### src/rtl/input_sync_bank.sv
// input_sync_bank: per-channel synchroniser, debouncer and edge-pulse generator
// with optional re-trigger holdoff and combinational pulse summary outputs.
module input_sync_bank #(
   parameter int unsigned N               = 4,
   parameter int unsigned SYNC_STAGES     = 2,
   parameter int unsigned DEBOUNCE_CYCLES = 4,
   parameter int unsigned HOLDOFF_CYCLES  = 0,
   parameter int unsigned EDGE_MODE       = 0,
   parameter logic        IDLE_LEVEL      = 1'b1,
   localparam int unsigned IW             = (N > 1) ? $clog2(N) : 1
) (
   input  logic          clk,
   input  logic          rst,
   input  logic [N-1:0]  async_in,
   output logic [N-1:0]  level_s,
   output logic [N-1:0]  pulse,
   output logic          any_pulse,
   output logic          multi_pulse,
   output logic [IW-1:0] pulse_idx
);

   localparam int unsigned CW = $clog2(DEBOUNCE_CYCLES + 1);
   localparam int unsigned HW = (HOLDOFF_CYCLES > 0) ? $clog2(HOLDOFF_CYCLES + 1) : 1;
   localparam logic [CW-1:0] CNT_LAST  = CW'(DEBOUNCE_CYCLES - 1);
   localparam logic [HW-1:0] HOLD_LOAD = HW'(HOLDOFF_CYCLES);

   logic [SYNC_STAGES-1:0] sync_r  [N];
   logic [CW-1:0]          cnt     [N];
   logic [HW-1:0]          holdoff [N];
   logic [N-1:0]           sync_q;
   logic [N-1:0]           lvl;
   logic [N-1:0]           edge_ok_c;
   logic [N-1:0]           accept_c;
   logic [N-1:0]           fire_c;
   logic                   seen_c;

   // Last synchroniser stage is the only view of the input the debouncer uses
   always_comb begin
      sync_q = '0;
      for (int i = 0; i < int'(N); i++) begin
         sync_q[i] = sync_r[i][SYNC_STAGES-1];
      end
   end

   // Which newly accepted levels count as an event for the configured edge mode
   assign edge_ok_c = (EDGE_MODE == 0) ? ~sync_q :
                      (EDGE_MODE == 1) ?  sync_q : {N{1'b1}};

   // Acceptance on the edge where the counter would reach DEBOUNCE_CYCLES; pulse only outside holdoff
   always_comb begin
      accept_c = '0;
      fire_c   = '0;
      for (int i = 0; i < int'(N); i++) begin
         accept_c[i] = (sync_q[i] != lvl[i]) && (cnt[i] == CNT_LAST);
         fire_c[i]   = accept_c[i] && edge_ok_c[i] && (holdoff[i] == '0);
      end
   end

   // Synchroniser chains, shifting the raw input in at stage 0
   always_ff @(posedge clk) begin
      for (int i = 0; i < int'(N); i++) begin
         if (rst) begin
            sync_r[i] <= {SYNC_STAGES{IDLE_LEVEL}};
         end else begin
            sync_r[i] <= {sync_r[i][SYNC_STAGES-2:0], async_in[i]};
         end
      end
   end

   // Debounce counters and accepted levels; counter never passes CNT_LAST so it cannot wrap
   always_ff @(posedge clk) begin
      if (rst) begin
         lvl <= {N{IDLE_LEVEL}};
         for (int i = 0; i < int'(N); i++) begin
            cnt[i] <= '0;
         end
      end else begin
         for (int i = 0; i < int'(N); i++) begin
            if (sync_q[i] == lvl[i]) begin
               cnt[i] <= '0;
            end else if (accept_c[i]) begin
               cnt[i] <= '0;
               lvl[i] <= sync_q[i];
            end else begin
               cnt[i] <= cnt[i] + CW'(1);
            end
         end
      end
   end

   // Registered pulses and holdoff lockout; holdoff only reloads when a pulse is actually emitted
   always_ff @(posedge clk) begin
      if (rst) begin
         pulse <= '0;
         for (int i = 0; i < int'(N); i++) begin
            holdoff[i] <= '0;
         end
      end else begin
         pulse <= fire_c;
         for (int i = 0; i < int'(N); i++) begin
            if (fire_c[i]) begin
               holdoff[i] <= HOLD_LOAD;
            end else if (holdoff[i] != '0) begin
               holdoff[i] <= holdoff[i] - HW'(1);
            end
         end
      end
   end

   assign level_s   = lvl;
   assign any_pulse = |pulse;

   // Lowest active pulse index and two-or-more detection from the registered pulse vector
   always_comb begin
      seen_c      = 1'b0;
      multi_pulse = 1'b0;
      pulse_idx   = '0;
      for (int i = 0; i < int'(N); i++) begin
         if (pulse[i]) begin
            if (seen_c) begin
               multi_pulse = 1'b1;
            end else begin
               pulse_idx = IW'(i);
            end
            seen_c = 1'b1;
         end
      end
   end

endmodule

### config.mk
export PLATFORM = ihp-sg13g2
export DESIGN_NAME = input_sync_bank
export DESIGN_NICKNAME = d
export VERILOG_FILES = /design/src/rtl/input_sync_bank.sv
export SDC_FILE = /design/constraint.sdc
export NUM_CORES = 1
export LEC_CHECK = 0
export ABC_AREA = 1
export BUFFER_PORTS_ARGS = -buffer_cell sg13g2_buf_2
export CAP_MARGIN = 20
export CELL_PAD_IN_SITES_DETAIL_PLACEMENT = 1
export CELL_PAD_IN_SITES_GLOBAL_PLACEMENT = 1
export CORE_MARGIN = 24
export CORE_UTILIZATION = 29
export CTS_BUF_LIST = sg13g2_buf_8
export DETAILED_ROUTE_END_ITERATION = 8
export PLACE_DENSITY_LB_ADDON = 0.1
export SETUP_SLACK_MARGIN = 0.4
export SYNTH_ARGS = -nofsm -noshare
export SYNTH_HDL_FRONTEND = slang
export SYNTH_SLANG_ARGS = --single-unit
### constraint.sdc
create_clock -name clk -period 1.74 [get_ports clk]
set_input_delay 0.087 -clock clk [delete_from_list [all_inputs] [get_ports clk]]
set_output_delay 0.087 -clock clk [all_outputs]
set_load 0.005 [all_outputs]
==> results of run 1 <==
[state kept, by name, indices dropped and copies added (netlist names)]
register  flops
cnt          12
level_s       4
pulse         4
sync_r        8
[worst register-to-register path: cells and delay by family, from the launching register on]
family	cells	stage delay, ps
buffers and inverters	1	40
flip-flops	1	220
AND/OR/NAND/NOR	3	260
[final timing paths]
kind / slack (ps) / to / cells after the start
worst max-delay path: 950 / multi_pulse / 5
worst min-delay path: 100 / sync_r[0][0]$_SDFF_PP1_ / 2
worst max register to register: 1070 / cnt[0][1]$_SDFF_PN0_ / 4
worst min register to register: 270 / sync_r[1][1]$_SDFF_PP1_ / 1
[metrics by stage]
stage | hold WS (ps) | power, mW | setup slack [ps] | utilization, % | std cells
detailed placement | 253 | 0.891 | 951 | 35.0 | 165
finish | 99.9 | 1.24 | 953 | 36.6 | 170
global placement | 248 | 0.889 | 978 | 35.0 | 165
floorplan | 147 | 0.881 | 1170 | - | 147
CTS | 92.1 | 1.26 | 930 | 36.6 | 170
global route | 90.1 | 1.29 | 875 | 36.6 | 170
[kinds of logic (layout without fill, tap and decap cells)]
logic type	after synthesis	count (layout)	share of synthesized area [%]
and+or+nand+nor	69	69	28.0
DFF	28	28	64.5
buffers and inverters	21	44	6.82
other	1	28	0.341
AOI/OAI and AO/OA	1	1	0.426
[routing by layer]
metal   part of all wire [%]  GRT usage [%]
Metal5                     0              0
Metal4                 0.059              0
Metal3                    43           4.31
Metal2                    56           7.61
[placed cells by master (no fill, tap or decap), drive strengths merged, types with 4 or more instances in the layout]
cell type / synthesis / routed
nor4: 4 / 4
nand2: 20 / 20
nor3: 8 / 8
nand3: 17 / 17
nor2: 9 / 9
tiehi: 1 / 28
buf: 1 / 24
nand2b: 11 / 11
dfrbpq: 28 / 28
inv: 20 / 20
[cell type report]
| type | instances | area (sq um) |
|---|---|---|
| multi-input combinational | 70 | 604 |
| sequential | 28 | 1370 |
| fill | 517 | 4500 |
| clock buffer | 5 | 118 |
| timing repair buffer | 19 | 169 |
| tie | 28 | 203 |
| inverter | 20 | 136 |
[where the power goes]
part	switching (mW)	total, mW	internal [mW]
combinational	0.0167	0.0263	0.00956
clock	0.146	0.358	0.212
sequential	0.00465	0.857	0.853
==> results.py, run 1 <==
metrics = {
    "outcome": {
        "status": "finished, final reports clean",
    },
    "logic_synthesis": {
        "synth_most_common_cell": "dfrbpq_1",
        "syn_inst": 120,
        "avgSynthCellArea_sq_um": 17.7,
        "ys_top_cells_by_count": "dfrbpq_1 (28), nand3_1 (17), nand2_1 (16)",
        "seq_area_frac_synth_pct": 64.5,
        "synth.distinct_cells": 14,
        "synth.area.top_cells": "dfrbpq_1 (64%), nand3_1 (7.2%), nand2_1 (5.5%)",
        "yosysTopAreaCell": "dfrbpq_1",
        "synth_top_area_share_pct": 64.5,
        "synth_warnings": 1,
        "synth_area_sq_um": 2130,
        "synth-seq-cells": 28,
        "synth_flop_cell": "dfrbpq_1",
    },
    "power_and_ir_drop": {
        "peakVddDrop_mv": 2.31,
        "power.density_nw_per_um2": 477,
        "p_leak_nw": 277,
    },
    "setup_path": {
        "criticalPathCategory": "reg -> out",
        "crit_path_end_kind": "output port",
        "path_max_fanout": 3,
        "critPathRequiredTime_ps": 1650,
        "max_stage_delay_ps": 180,
        "critPathLaunch": "pulse[1]$_SDFF_PP0_",
        "crit_slowest_cell": "dfrbpq_1",
        "path_cells": "inv_1, nand2b_1, nand2_1, nand3_1, buf_2",
        "critPathArrivalTime_ps": 700,
        "crit_buf_inv": 2,
        "r2r_start": "sync_r[0][1]$_SDFF_PP1_",
        "cp_top_family": "simple AND/OR/NAND/NOR gates",
        "startpoint_type": "register",
    },
    "sta": {
        "worst_pin_slew_ps": 159,
        "rsz0062_at_grt": "no",
        "fin_crit_sh_pct": 45.3,
        "drv_fanout": 0,
        "setup_viol_count_final": 0,
        "period_needed_ps": 787,
        "finalClockSkew_ps": 1.03,
        "maxSlewHeadroom_pct": 93.7,
        "hold_viol": 0,
        "timing.setup.tns_ps": 0,
        "slew_violations": 0,
        "fmax_mhz": 1270,
    },
    "clock_tree": {
        "cts_tree": "done",
        "cts_num_sinks": 28,
        "cts_resized": 0,
        "path_clk_slew_ps": 30,
        "cts_max_level": 2,
        "cts_buffers": 5,
        "cts-root-buf": "buf_8",
        "cts_buffer_depth": 2,
        "postCtsHoldBufs": 0,
        "insertion_delay_ps": 140,
        "cts_setup_buffers": 0,
    },
    "detailed_routing": {
        "wl_metal4_um": 2,
        "antenna_left": 0,
        "wl_um": 3410,
        "via_per_inst": 4.84,
        "dr_wl_metal3_um": 1480,
        "drtPass1Iterations": 3,
        "drc": 0,
        "wl_metal2_um": 1930,
        "drtIter0Drc": 31,
        "drt-wirelength-per-cell_um": 20.1,
        "vias": 822,
    },
    "placed_design": {
        "routabilityCongestion": 0.517,
        "numPortBuffers": 17,
        "place_area_sq_um": 2480,
        "dp_hpwl_um": 2750,
    },
    "min_path": {
        "hold_class": "in -> reg",
        "hp-start": "async_in[0]",
    },
    "layout": {
        "final_layout_size_suffix_gt1_share_pct": 20.6,
        "antenna_cells": 0,
        "area.growth.synth_to_final_pct": 22.3,
        "final_area_sq_um": 2600,
        "final_nets": 178,
    },
    "global_routing": {
        "grt_pass1_vias": 892,
        "grt_max_degree": 9,
        "grt-ovfl-total": 0,
        "grt_pass1_wl_um": 5500,
        "grt_antenna_before_repair": 0,
        "grtUsageTotal_pct": 2.88,
    },
    "job": {
        "maxCapViolCount": 0,
    },
    "floorplan": {
        "fp.dieH_um": 134,
        "fp.dieArea_sq_um": 17900,
        "io-pin-count": 18,
        "rows": 22,
        "die_w_um": 134,
        "start_util_pct": 30.0,
        "nWellTaps": 0,
        "core_area_sq_um": 7110,
    },
}
Power figures use the tool's default switching activity.
==> inputs of run 2 (changes only) <==
- clock period: 1.74 -> 0.8 ns (I/O delays scaled with it)
==> run 2 against run 1 <==
Effect of this change: wire length up 18%; clock skew about the same; cell count up 17%; non-clock buffer count up 26; clock power up 130%; combinational power rose to 2.6 times the previous value; utilization up 6.7 points; via count up 13%; largest power group unchanged; highest routed layer unchanged.
==> results.py, run 2 (synthesis gave the netlist of run 1 again) <==
metrics = {
    "detailed_routing": {
        "drtPass1Iterations": 4,
        "wl_um": 4020,
        "vias": 927,
        "drc": 0,
        "via_per_inst": 4.66,
        "drtIter0Drc": 41,
        "drt-wirelength-per-cell_um": 20.2,
        "antenna_left": 0,
    },
    "clock_tree": {
        "cts_buffer_depth": 2,
        "cts_buffers": 5,
        "insertion_delay_ps": 140,
        "path_clk_slew_ps": 30,
        "cts_tree": "done",
        "cts_max_level": 2,
        "cts_num_sinks": 28,
        "cts-root-buf": "buf_8",
    },
    "power_and_ir_drop": {
        "peakVddDrop_mv": 12.3,
        "p_leak_nw": 251,
        "power.density_nw_per_um2": 893,
    },
    "global_routing": {
        "grtUsageTotal_pct": 3.10,
        "grt-ovfl-total": 0,
        "grt_antenna_before_repair": 0,
        "grt_max_degree": 9,
        "grt_pass1_wl_um": 6090,
        "grt_pass1_vias": 1008,
    },
    "sta": {
        "worst_pin_slew_ps": 177,
        "setup_viol_count_final": 0,
        "timing.final.ws_setup_ps": 86.7,
        "drv_fanout": 0,
        "maxSlewHeadroom_pct": 92.9,
        "rsz0062_at_grt": "yes",
        "period_needed_ps": 713,
        "timing.setup.tns_ps": 0,
        "finalClockSkew_ps": 1.06,
        "slew_violations": 0,
        "hold_viol": 0,
        "fin_crit_sh_pct": 89.2,
        "fmax_mhz": 1400,
    },
    "min_path": {
        "whs_endpoint": "sync_r[3][0]$_SDFF_PP1_",
        "hold_depth": 2,
        "hp-start": "async_in[3]",
        "hold_class": "in -> reg",
    },
    "floorplan": {
        "fp.dieArea_sq_um": 17900,
        "fp.dieH_um": 134,
        "nWellTaps": 0,
        "core_area_sq_um": 7110,
        "start_util_pct": 30.0,
        "die_w_um": 134,
        "io-pin-count": 18,
        "rows": 22,
    },
    "setup_path": {
        "r2r_start": "level_s[0]$_SDFFE_PP1P_",
        "rr_endpoint": "cnt[0][2]$_SDFF_PN0_",
        "crit_slowest_cell": "dfrbpq_2",
        "critPathArrivalTime_ps": 670,
        "criticalPathCategory": "reg -> out",
        "path_max_fanout": 3,
        "critPathRequiredTime_ps": 760,
        "startpoint_type": "register",
        "ff2ff_path_depth": 4,
        "max_stage_delay_ps": 190,
        "r2r_slack_ps": 110,
        "crit_path_end_kind": "output port",
        "path_cells": "nand2b_2, buf_1, nor2_2, buf_2",
    },
    "layout": {
        "final_layout_size_suffix_gt1_share_pct": 43.2,
        "final_nets": 204,
        "final_cell_mix": "tiehi (28), buf_1 (21), dfrbpq_2 (19)",
        "largest_reg_flops": 12,
        "antenna_cells": 0,
        "multiInputGateArea_sq_um": 680,
        "final_common_cell": "tiehi",
        "area.growth.synth_to_final_pct": 44.7,
        "top_regs": "cnt: 12 flops, sync_r: 8 flops",
        "fillers": 503,
        "seqCellArea_sq_um": 1410,
        "top_register": "cnt",
    },
    "placed_design": {
        "post-place-ws_ps": 159,
        "routabilityCongestion": 0.516,
        "numPortBuffers": 17,
        "dp_hpwl_um": 2660,
    },
    "job": {
        "maxCapViolCount": 0,
    },
    "outcome": {
        "status": "finished, final reports clean",
    },
}
## run 2: cell count changes in the layout (fill, tap and decap cells not counted), sizes merged
| cell | change |
|---|---|
| buf | +26 |
| inv | +3 |
## run 2: worst max-delay path: cells and delay by family (launching register included)
kind	cells	cell delay (ps)
DFF	1	190
and+or+nand+nor	2	170
buffers and inverters	2	170
## run 2: area by class of cell
type,count,share of cell area (%)
sequential,28,45.7
multi-input combinational,70,22.1
timing repair buffer,45,16.0
tie,28,6.60
inverter,20,5.30
clock buffer,5,3.83
clock inverter,3,0.530
## run 2: per-stage QoR
step / hold slack, ps / instance area [sq um] / std cells / power (mW) / utilization (%)
final: 52.1 / 3080 / 199 / 2.75 / 43.3
after global routing: 45.2 / 3080 / 199 / 2.85 / 43.3
after CTS: 43.5 / 2870 / 190 / 2.78 / 40.4
after detailed placement: 202 / 2550 / 165 / 1.95 / 35.8
after global placement: 200 / 2550 / 165 / 1.94 / 35.8
after floorplan: 100 / 2390 / 147 / 1.92 / -
## run 2: how the worst max path moves through the flow
| stage | start | endpoint | cells after the start |
|---|---|---|---|
| 6_report | pulse[0]$_SDFF_PP0_ | pulse_idx[1] | 4 |
| 4_1_cts | pulse[1]$_SDFF_PP0_ | multi_pulse | 5 |
| 2_1_floorplan | level_s[0]$_SDFFE_PP1P_ | cnt[0][1]$_SDFF_PN0_ | 4 |
| 3_3_place_gp | sync_r[2][1]$_SDFF_PP1_ | cnt[2][2]$_SDFF_PN0_ | 4 |
| 3_5_place_dp | sync_r[2][1]$_SDFF_PP1_ | cnt[2][1]$_SDFF_PN0_ | 4 |
| 5_1_grt | pulse[0]$_SDFF_PP0_ | multi_pulse | 4 |
## run 2: per-layer routing
| layer | global-route usage, % | wire length, um |
|---|---|---|
| Metal5 | 0 | 0 |
| Metal2 | 7.92 | 2410 |
| Metal4 | 0 | 8 |
| Metal3 | 4.83 | 1590 |
## run 2: where the power goes
part / internal [mW] / switching [mW]
logic: 0.0255 / 0.0418
clock network: 0.474 / 0.337
registers: 1.86 / 0.00940
## run 2: what timing repair did
action | 4_1_cts | 5_1_grt
gates resized for setup | 10 | 21
pin swaps | 6 | 11
endpoints found under the hold margin | 0 | 0
hold buffers | 0 | 0
setup endpoints to repair | 40 | 34
setup buffers | 17 | 9
